===== src/rtl/spinner_show_sequencer.sv =====
// Playlist sequencer for the seven-segment spinner: steps through programmed spinner configs,
// holding each for (dwell+1) revolutions. Define SEQ_SHUFFLE_EN for LFSR-shuffled entry order.
module spinner_show_sequencer #(
    parameter int STEPS       = 8,
    parameter int DWELL_WIDTH = 4,
    parameter int REV_STEPS   = 8
) (
    input  logic                     clk,
    input  logic                     reset,
    input  logic                     wr_en,
    input  logic [$clog2(STEPS)-1:0] wr_addr,
    input  logic [DWELL_WIDTH+5:0]   wr_data,
    input  logic [$clog2(STEPS)-1:0] last_addr,
    input  logic                     run,
    input  logic                     pos_tick,
    output logic [2:0]               cfg_speed,
    output logic                     cfg_tail,
    output logic                     cfg_direction,
    output logic                     cfg_invert,
    output logic [$clog2(STEPS)-1:0] step_idx,
    output logic                     step_done,
    output logic                     busy
);

    localparam int AW    = $clog2(STEPS);
    localparam int REV_W = (REV_STEPS > 1) ? $clog2(REV_STEPS) : 1;

    typedef struct packed {
        logic [DWELL_WIDTH-1:0] dwell;
        logic                   invert;
        logic                   direction;
        logic                   tail;
        logic [2:0]             speed;
    } entry_t;

    typedef enum logic [1:0] {IDLE, LOAD, RUN} state_t;

    state_t                 state_q, state_d;
    entry_t                 playlist [STEPS];
    entry_t                 cur_entry;
    logic [REV_W-1:0]       rev_cnt;
    logic [DWELL_WIDTH-1:0] dwell_cnt;
    logic [AW-1:0]          next_idx;
    logic                   rev_last;
    logic                   do_load, do_tick, do_finish, do_stop;

    // Array read is the registered contents, so a same-cycle write lands after LOAD samples it
    assign cur_entry = playlist[step_idx];
    assign rev_last  = (rev_cnt == REV_W'(REV_STEPS - 1));

`ifdef SEQ_SHUFFLE_EN
    logic [7:0] lfsr;
    logic       lfsr_fb;

    assign lfsr_fb  = lfsr[7] ^ lfsr[5] ^ lfsr[4] ^ lfsr[3];
    assign next_idx = (lfsr[AW-1:0] <= last_addr) ? lfsr[AW-1:0] : '0;
`else
    // ">=" also wraps cleanly when last_addr is lowered below the current index
    assign next_idx = (step_idx >= last_addr) ? '0 : step_idx + AW'(1);
`endif

    always_comb begin
        state_d   = state_q;
        do_load   = 1'b0;
        do_tick   = 1'b0;
        do_finish = 1'b0;
        do_stop   = 1'b0;
        case (state_q)
            IDLE: begin
                if (run) state_d = LOAD;
            end
            LOAD: begin
                if (!run) begin
                    state_d = IDLE;
                    do_stop = 1'b1;
                end else begin
                    state_d = RUN;
                    do_load = 1'b1;
                end
            end
            RUN: begin
                // Dropping run wins over a terminating tick in the same cycle
                if (!run) begin
                    state_d = IDLE;
                    do_stop = 1'b1;
                end else if (pos_tick) begin
                    do_tick = 1'b1;
                    if (rev_last && dwell_cnt == '0) begin
                        do_finish = 1'b1;
                        state_d   = LOAD;
                    end
                end
            end
            default: state_d = IDLE;
        endcase
    end

    always_ff @(posedge clk) begin
        if (reset) begin
            state_q       <= IDLE;
            busy          <= 1'b0;
            step_done     <= 1'b0;
            step_idx      <= '0;
            cfg_speed     <= '0;
            cfg_tail      <= 1'b0;
            cfg_direction <= 1'b0;
            cfg_invert    <= 1'b0;
            rev_cnt       <= '0;
            dwell_cnt     <= '0;
            for (int i = 0; i < STEPS; i++) playlist[i] <= '0;
`ifdef SEQ_SHUFFLE_EN
            lfsr          <= 8'h01;
`endif
        end else begin
            state_q   <= state_d;
            busy      <= (state_d != IDLE);
            step_done <= do_finish;

            if (wr_en) playlist[wr_addr] <= entry_t'(wr_data);

            if (do_load) begin
                cfg_speed     <= cur_entry.speed;
                cfg_tail      <= cur_entry.tail;
                cfg_direction <= cur_entry.direction;
                cfg_invert    <= cur_entry.invert;
                dwell_cnt     <= cur_entry.dwell;
                rev_cnt       <= '0;
            end

            if (do_stop) begin
                rev_cnt   <= '0;
                dwell_cnt <= '0;
            end

            if (do_tick) begin
                if (rev_last) begin
                    rev_cnt <= '0;
                    if (dwell_cnt != '0) dwell_cnt <= dwell_cnt - DWELL_WIDTH'(1);
                end else begin
                    rev_cnt <= rev_cnt + REV_W'(1);
                end
            end

            if (do_finish) begin
                step_idx <= next_idx;
`ifdef SEQ_SHUFFLE_EN
                lfsr     <= {lfsr[6:0], lfsr_fb};
`endif
            end
        end
    end

endmodule


===== config.mk =====
export PLATFORM = ihp-sg13g2
export DESIGN_NAME = spinner_show_sequencer
export DESIGN_NICKNAME = d
export VERILOG_FILES = /design/src/rtl/spinner_show_sequencer.sv
export SDC_FILE = /design/constraint.sdc
export NUM_CORES = 1
export LEC_CHECK = 0
export BUFFER_PORTS_ARGS = -buffer_cell sg13g2_buf_2
export CORE_ASPECT_RATIO = 0.6
export CORE_MARGIN = 35
export CORE_UTILIZATION = 57
export DETAILED_ROUTE_END_ITERATION = 8
export GPL_TIMING_DRIVEN = 0
export PLACE_DENSITY = 0.82
export RECOVER_POWER = 50
export REMOVE_ABC_BUFFERS = 1
export SYNTH_ARGS = -nofsm -noshare
export SYNTH_HDL_FRONTEND = slang
export SYNTH_SLANG_ARGS = --single-unit

===== constraint.sdc =====
create_clock -name clk -period 2.8 [get_ports clk]
set_clock_uncertainty 0.05 [all_clocks]
set_input_delay 0 -clock clk [delete_from_list [all_inputs] [get_ports clk]]
set_output_delay 0 -clock clk [all_outputs]
set_load 0.02 [all_outputs]

After elaboration in Yosys (flattened, before gate mapping). Memories as Yosys holds them, arrays and structs flattened. A register that Yosys moved wholly into a read port is not among the register bits. Index checks and enable logic that the tools add are counted.

Bits in registers: 20. Memory bits (writable): 80. Logic and storage cells: 63. Memories kept: 1.

Memory list: playlist (depth 8, width 10, rd ports 1, clocked after Yosys merged registers in 1, write ports 8, RTL line 39) `entry_t playlist [STEPS];`.

Add/subtract/negate cells: 3. Magnitude comparators: 1. Equality and inequality tests: 3. Muxes and demuxes: 37. Reductions and logical operators: 8.

Operator list (count): $mux 3 (8); $mux 4 (5); $mux 1 (17); $mux 10 (1); $mux 2 (5); $reduce_or 10->1 (1); $add 3x1->3 const B (2); $pmux 2 s3 (1); $logic_not 4->1 (1); $reduce_bool 4->1 (1); $sub 4x1->4 const B (1); $eq 3x3->1 const B (1); $ge 3x3->1 (1); $reduce_bool 3->1 (1); $eq 2x1->1 const B (1); $eq 2x2->1 const B (1); $logic_not 2->1 (1); $reduce_bool 2->1 (1); $reduce_or 2->1 (1); $logic_and 1x1->1 (1).

Logic depth before layout (Yosys ltp). Gate-level depths: netlist of the first run.

Word-level depth: 8. Mapped depth: 7. Gate-level depth less buffers: 5.

Worst setup path after synthesis of the first run. No wires, ideal clock.

Path type: register to register. Start point: register dwell_cnt[0]. End point: register with a tool-made name. Arrival: 0.872 ns. Data required time: 2.624 ns. Path slack: 1.752 ns. Stages on the path, launching flop included: 7. Path buffers: 1. Clock period less this slack: 1.048 ns. Path through: dfrbpq_1 > nor4_2 > nand4_1 > buf_4 > nor3_2 > o21ai_1 > a21oi_2.

RTL lines: start: declaration (RTL line 42) `logic [DWELL_WIDTH-1:0] dwell_cnt;`; start signal: assignment (RTL line 126) `dwell_cnt <= cur_entry.dwell;`; start signal: assignment (RTL line 138) `if (dwell_cnt != '0) dwell_cnt <= dwell_cnt - DWELL_WIDTH'(1);`.

==> metrics.md, run 1 <==
| Metric | Value |
|---|---|
| Outcome | complete, but fails checks |
| Failing checks | fanout limit |
| Max-slew violations | 0 |
| Final ANT Viol Nets | 0 |
| Setup bufs post-CTS | 0 |
| Gate count after technology mapping | around 530 |
| Clock buffer depth | 2 |
| Post-Place Worst Slack | ~0.85 ns |
| Metal2 WL | ~10 mm |
| Grt Metal4 use | 0 |
| CORE AREA | about 16000 µm² |
| Clock share of power | 0.375 |
| Layout cell share with drive strength beyond 1 | 0.0577 |
| Post-synthesis sequential area ratio | 0.540 |
| DP Area | 10300 µm² |
| Clock sinks | between 100 and 150 |
| Tap Count | 0 |
| Worst hold-check path type | input pin to flip-flop |
| Switching Fraction | 0.153 |
| Final worst path period need | approximately 1.7 ns |
| Vias | around 4200 |
| Root Buffer | buf_8 |
| CP Capture Type | flip-flop |
| Area of the mapped netlist | slightly above 9000 µm² |
| Routed Metal3 length | 8.57 mm |
| Worst-path fanout max | 8 |
| RSZ-0062 raised after global routing | no |
| Reg clk slew, reported paths | approximately 0.030 ns |
| Crit path required time | 2.91 ns |
| PwrDens | roughly 300 nW/µm² |
| Die Ht | 169 µm |
| Final worst slack | 1.10 ns |
| Final nets | between 700 and 800 |
| # resized after CTS | 0 |
| Worst Path Arrival | between 1.5 and 2 ns |
| Drt drc | 0 |
| F_max | just under 600 MHz |
| Synthesized flop and latch total | between 100 and 150 |
| Setup TNS | 0 ns |
| Ys flop type | dfrbpq_1 |
| Final setup viols | 0 |
| Layout area overhead | 20.8% |
| First-pass GRT wire length | 29.4 mm |
| Metal4 wire length | 641 µm |
| Via density | 5.89 |
| Die W | approximately 240 µm |
| Row cnt | 25 |
| Area of the die | 39800 µm² |
| CTS tree | done |
| Initial Utilization | 0.599 |
| CTS hold repair buffers | 14 |
| Number of global-route vias before repair | about 4100 |
| Worst-Margin Slew | ~0.45 ns |
| Switching power | 0.531 mW |
| GP Congestion | 0.485 |
| Avg Inst Size Synth | 17.5 µm² |
| Metal2 usage | 0.159 |
| Internal cell power | 2.95 mW |
| Drt first pass iters | 4 |
| Ant diodes | 0 |
| Leakage | roughly 330 nW |
| Max-fanout violation count | 1 |
| Final hold vios | 0 |
| Hpwl dp | approximately 15 mm |
| CTS H-Tree Depth | 4 |
| Metal3 usage in global routing | 0.105 |
| Largest net degree at the start of global routing | 17 |
| WL per Instance | between 20 and 30 µm |
| GRT Max-Usage Layer | Metal2 |
| Crit share post-route | 0.609 |
| Post-route cell area | about 11000 µm² |
| Initial antenna violation count | 0 |
| Ys Warns | 1 |
| Synth cell types | 29 |
| Worst skew pair latency | ~0.30 ns |
| CP startpoint kind | input pin |
| I/O pin count | 32 |
| Port Buffer Count | 31 |
| Setup CP Type | input pin to flip-flop |
| Total power | between 3 and 4 mW |
| Seq pwr share | 0.587 |
| Tot GR Track Use | 0.0645 |
| Max_cap viols | 0 |
| Slew HR | 0.820 |
| VDD IR max | between 9 and 10 mV |
| Comb pwr share | 0.038 |
| Grt ovf | 0 |
| Worst hold margin | ~0.044 ns |
| Num CTS Buffers | 17 |
| Initial drt markers | approximately 270 |
| Drt total wl | approximately 19 mm |
cell usage in the layout, fill, tap and decap left out, types with 2 or more instances in the layout:
| cell type | n |
|---|---|
| mux2_1 | 4 |
| nor2b_1 | 16 |
| o21ai_1 | 95 |
| nor3_2 | 2 |
| nand2_1 | 138 |
| buf_2 | 20 |
| nor2_1 | 12 |
| dfrbpq_1 | 103 |
| nand2b_1 | 44 |
| buf_16 | 16 |
| tiehi | 103 |
| dlygate4sd3_1 | 14 |
| a21oi_1 | 22 |
| and3_1 | 2 |
| a22oi_1 | 2 |
| and2_1 | 5 |
| nand4_1 | 2 |
| inv_1 | 16 |
| buf_1 | 60 |
| mux4_1 | 20 |
| nor3_1 | 6 |
sequential cells by signal, indices dropped and copies added (netlist names), named ones only:
register / count
playlist: 80
dwell_cnt: 4
cfg_speed: 3
rev_cnt: 3
step_idx: 3
state_q: 2
busy: 1
cfg_direction: 1
cfg_invert: 1
cfg_tail: 1
step_done: 1
path summary, 6_finish.rpt:
| kind | start | end | slack [ns] | cells past startpoint |
|---|---|---|---|---|
| worst max-delay path | reset | playlist[7][7] | 1.10 | 11 |
| worst min-delay path | wr_addr[1] | playlist[7][2] | 0.04 | 5 |
| worst max register to register | dwell_cnt[0] | step_idx[1] | 1.17 | 5 |
| worst min register to register | playlist[2][4] | playlist[2][4] | 0.25 | 2 |
power groups by stage:
stage	Combinational [mW]	Sequential [mW]	Clock, mW
4_1_cts	0.128	2.04	1.31
6_report	0.130	2.04	1.31
3_5_place_dp	0.116	2.06	0
3_3_place_gp	0.104	2.06	0
5_1_grt	0.143	2.04	1.37
2_1_floorplan	0.0612	2.06	0
synthesized netlist by cell type (5+ instances only):
master,number,share of area
nor2_1,12,0.0093
inv_1,7,0.0041
dfrbpq_1,103,0.54
buf_2,21,0.020
o21ai_1,95,0.092
nand2b_1,44,0.043
nor2b_1,14,0.014
and2_1,5,0.0049
buf_1,21,0.016
nand2_1,138,0.11
a21oi_1,22,0.021
mux4_1,20,0.082
through the flow:
stage          instances   util
4_1_cts              710  0.727
2_1_floorplan        590      -
3_3_place_gp         621  0.638
6_report             710  0.724
5_1_grt              710  0.724
3_5_place_dp         670  0.661
final cells by class:
class | instances | area [µm²]
flip-flops and latches | 103 | 5050
multi-input cells | 377 | 3820
repair buffers | 94 | 846
clock inverters | 9 | 49.0
clock buffers | 17 | 749
tie cells | 103 | 748
fillers | 702 | 4310
inverters | 7 | 38.1
worst max-delay path: stages:
cell,delay [ns]
buf_2,0.06
buf_1,0.13
buf_1,0.19
buf_1,0.19
nor2b_1,0.11
nand2_1,0.13
nor2_1,0.28
buf_1,0.28
buf_1,0.27
nand2_1,0.10
o21ai_1,0.05
per-layer routing:
metal,share of wire,vias to the layer above
Metal4,0.033,0
Metal3,0.44,114
Metal5,0,-
Metal2,0.52,1939
Metal1,-,2132
kinds of logic after synthesis:
family	synth area share
compound gates	0.120
mux	0.0893
flops	0.540
other cells	0.000776
buf+inv	0.0479
simple gates	0.202
Note: power is estimated with default switching activity, not from simulation.
==> inputs of run 2 (changes only) <==
- ABC_AREA: unset -> 1
- clock period: 2.8 -> 1.6 ns (I/O delays scaled with it)
==> metrics.md, run 2 <==
| Metric | Value |
|---|---|
| Post-synth top cells | nand2_1, dfrbpq_1, o21ai_1 |
| Ys Warns | 1 |
| Avg Inst Size Synth | between 15 and 20 µm² |
| Layout area overhead | 23.5% |
| Ant diodes | 0 |
| CP max stage delay | about 0.20 ns |
| Drt total wl | ~22 mm |
| Commonest non-fill, non-tap cell in the layout | nand2_1 |
| CP Capture Type | flip-flop |
| Drt drc | 0 |
| Ys flop type | dfrbpq_1 |
| DP Area | about 10000 µm² |
| Grt ovf | 0 |
| First-pass GRT wire length | roughly 33 mm |
| VDD IR max | ~10 mV |
| Final worst path period need | about 1.5 ns |
| Largest family of logic cells by synthesized area | simple AND/OR/NAND/NOR gates |
| Post-route cell area | about 11000 µm² |
| Worst-Margin Slew | about 0.45 ns |
| Metal2 WL | 10.5 mm |
| F_max | 651 MHz |
| Metal4 wire length | around 1.2 mm |
| Setup CP Type | flip-flop to flip-flop |
| CP top delay family | buffers and inverters |
| WL per Instance | roughly 27 µm |
| Largest net degree at the start of global routing | 17 |
| Worst skew pair latency | 0.30 ns |
| Crit path required time | 1.72 ns |
| Largest registers | playlist (80), dwell_cnt (4) |
| Num CTS Buffers | 17 |
| Root Buffer | buf_8 |
| Final hold vios | 0 |
| Hpwl dp | 16.2 mm |
| Max reg flops | 80 |
| Synthesized-area fraction occupied by and/or/nand/nor cells | 0.234 |
| Max_cap viols | 0 |
| Routed Metal3 length | roughly 9.9 mm |
| Worst hold-check path type | input pin to flip-flop |
| Most common cell in the netlist | nand2_1 |
| CP cell instances | buf_8, buf_4, inv_4, buf_2, buf_1, buf_2, buf_2, a21oi_1, o21ai_1, nand3_1, nand3_1, a21oi_1 |
| Most frequent CP cell | buf_2 |
| CP startpoint kind | flip-flop |
| Initial Utilization | 0.595 |
| Clock buffer depth | 2 |
| Mux cell area share after synthesis | 0 |
| Crit share post-route | 0.960 |
| CORE AREA | 15500 µm² |
| Vias | ~4700 |
| Gate count after technology mapping | approximately 600 |
| Layout cell share with drive strength beyond 1 | 0.0838 |
| Area of the mapped netlist | a little over 9000 µm² |
| Worst-path fanout max | 8 |
| Worst Path Arrival | around 1.7 ns |
| Top cells by area, synth | dfrbpq_1, nand2_1, o21ai_1, nand3_1, nand2b_1 |
| Compound-cell area share of the yosys netlist | 0.144 |
| Final ANT Viol Nets | 0 |
| Initial drt markers | about 340 |
| Slew HR | 0.820 |
| Failing checks | fanout limit |
| RSZ-0062 raised after global routing | no |
| Top reg by flops | playlist |
| Synth cell types | 26 |
| Commonest non-fill, non-tap cells in the layout | nand2_1, tiehi, dfrbpq_1 |
| CTS tree | done |
| CP max stage cell | dfrbpq_2 |
| Clock sinks | 103 |
| Final nets | between 800 and 900 |
| Port Buffer Count | 31 |
| Tap Count | 0 |
| Crit path buf inv count | 7 |
| Via density | roughly 5.9 |
| Tot GR Track Use | 0.0725 |
| Row cnt | 25 |
| Outcome | complete, but fails checks |
| Leakage | 323 nW |
| Initial antenna violation count | 0 |
| Die W | roughly 230 µm |
| Cell taking the most area after synthesis | dfrbpq_1 |
| GP Congestion | 0.467 |
| Synthesized flop and latch total | roughly 100 |
| Reg clk slew, reported paths | about 0.030 ns |
| Synth top area share | 0.547 |
| Final setup viols | 0 |
| Max-fanout violation count | 1 |
| Area of the die | roughly 40000 µm² |
| PwrDens | roughly 530 nW/µm² |
| Drt first pass iters | 4 |
| CTS H-Tree Depth | 4 |
| Number of global-route vias before repair | 4638 |
| I/O pin count | 32 |
| Die Ht | between 150 and 200 µm |
| Max-slew violations | 0 |
| XOR/XNOR Fraction of Synth Area | 0.00157 |
| Post-synthesis sequential area ratio | 0.547 |
| Fillers | about 720 |
| Worst hold margin | around 0.024 ns |
==> run 2: cell count changes after synthesis, moves of 5 or more <==
cell,before,now
a21oi_1,22,32
nor2b_1,14,6
inv_1,7,56
buf_2,21,14
nand3_1,1,54
and2_1,5,0
mux4_1,20,0
nand2b_1,44,35
buf_1,21,3
a21oi_2,1,7
buf_4,3,8
==> run 2: report_power, final <==
part	internal, mW	switching (mW)
Combinational	0.0734	0.159
Sequential	3.55	0.0164
Clock	1.51	0.755
==> run 2: logic make-up after synthesis <==
family	count (synthesis)
buf+inv	90
xor+xnor	1
flops	103
compound gates	141
other cells	1
simple gates	266
==> run 2: per-layer routing <==
metal   part of all wire  up-vias  global-route usage
Metal5            0.0029        -            0.000174
Metal4             0.057        9            0.000541
Metal3              0.46      223               0.122
Metal2              0.48     2149               0.172
Metal1                 -     2322                   -
==> run 2: final timing paths <==
path | from | to | slack (ns) | cells after the start
max | flip-flop | cfg_speed[1] | 0.06 | 12
min | reset | cfg_speed[0] | 0.02 | 4
max reg2reg | flip-flop | cfg_speed[1] | 0.06 | 12
min reg2reg | playlist[3][5] | playlist[3][5] | 0.24 | 2
==> run 2: area by class of cell <==
cell class / instances / area [µm²] / area share
clock inverters: 9 / 49.0 / 0.00430
tie cells: 103 / 748 / 0.0656
multi-input cells: 408 / 3450 / 0.303
flip-flops and latches: 103 / 5050 / 0.443
repair buffers: 96 / 965 / 0.0847
clock buffers: 17 / 749 / 0.0658
inverters: 64 / 383 / 0.0336
==> run 2: timing repair <==
action,in CTS,in global routing
resized for setup,15,11
endpoints found under the setup margin,9,11
hold buffers,18,0
endpoints found under the hold margin,63,0
setup buffers,0,1
==> run 2: worst min-delay path, cell delays in order <==
cell     delay (ns)
buf_2          0.05
buf_1          0.10
buf_1          0.14
a21oi_1        0.05
==> run 2: per-stage QoR <==
step	worst slack [ns]	utilization	TNS, ns	power, mW	std cells
6_report	0.0647	0.735	0	6.06	800
3_3_place_gp	-0.0665	0.642	-0.877	3.77	709
2_1_floorplan	0.393	-	0	3.70	678
4_1_cts	0.00689	0.737	0	6.07	799
5_1_grt	0.00174	0.735	0	6.19	800
3_5_place_dp	-0.411	0.664	-11.10	3.79	755
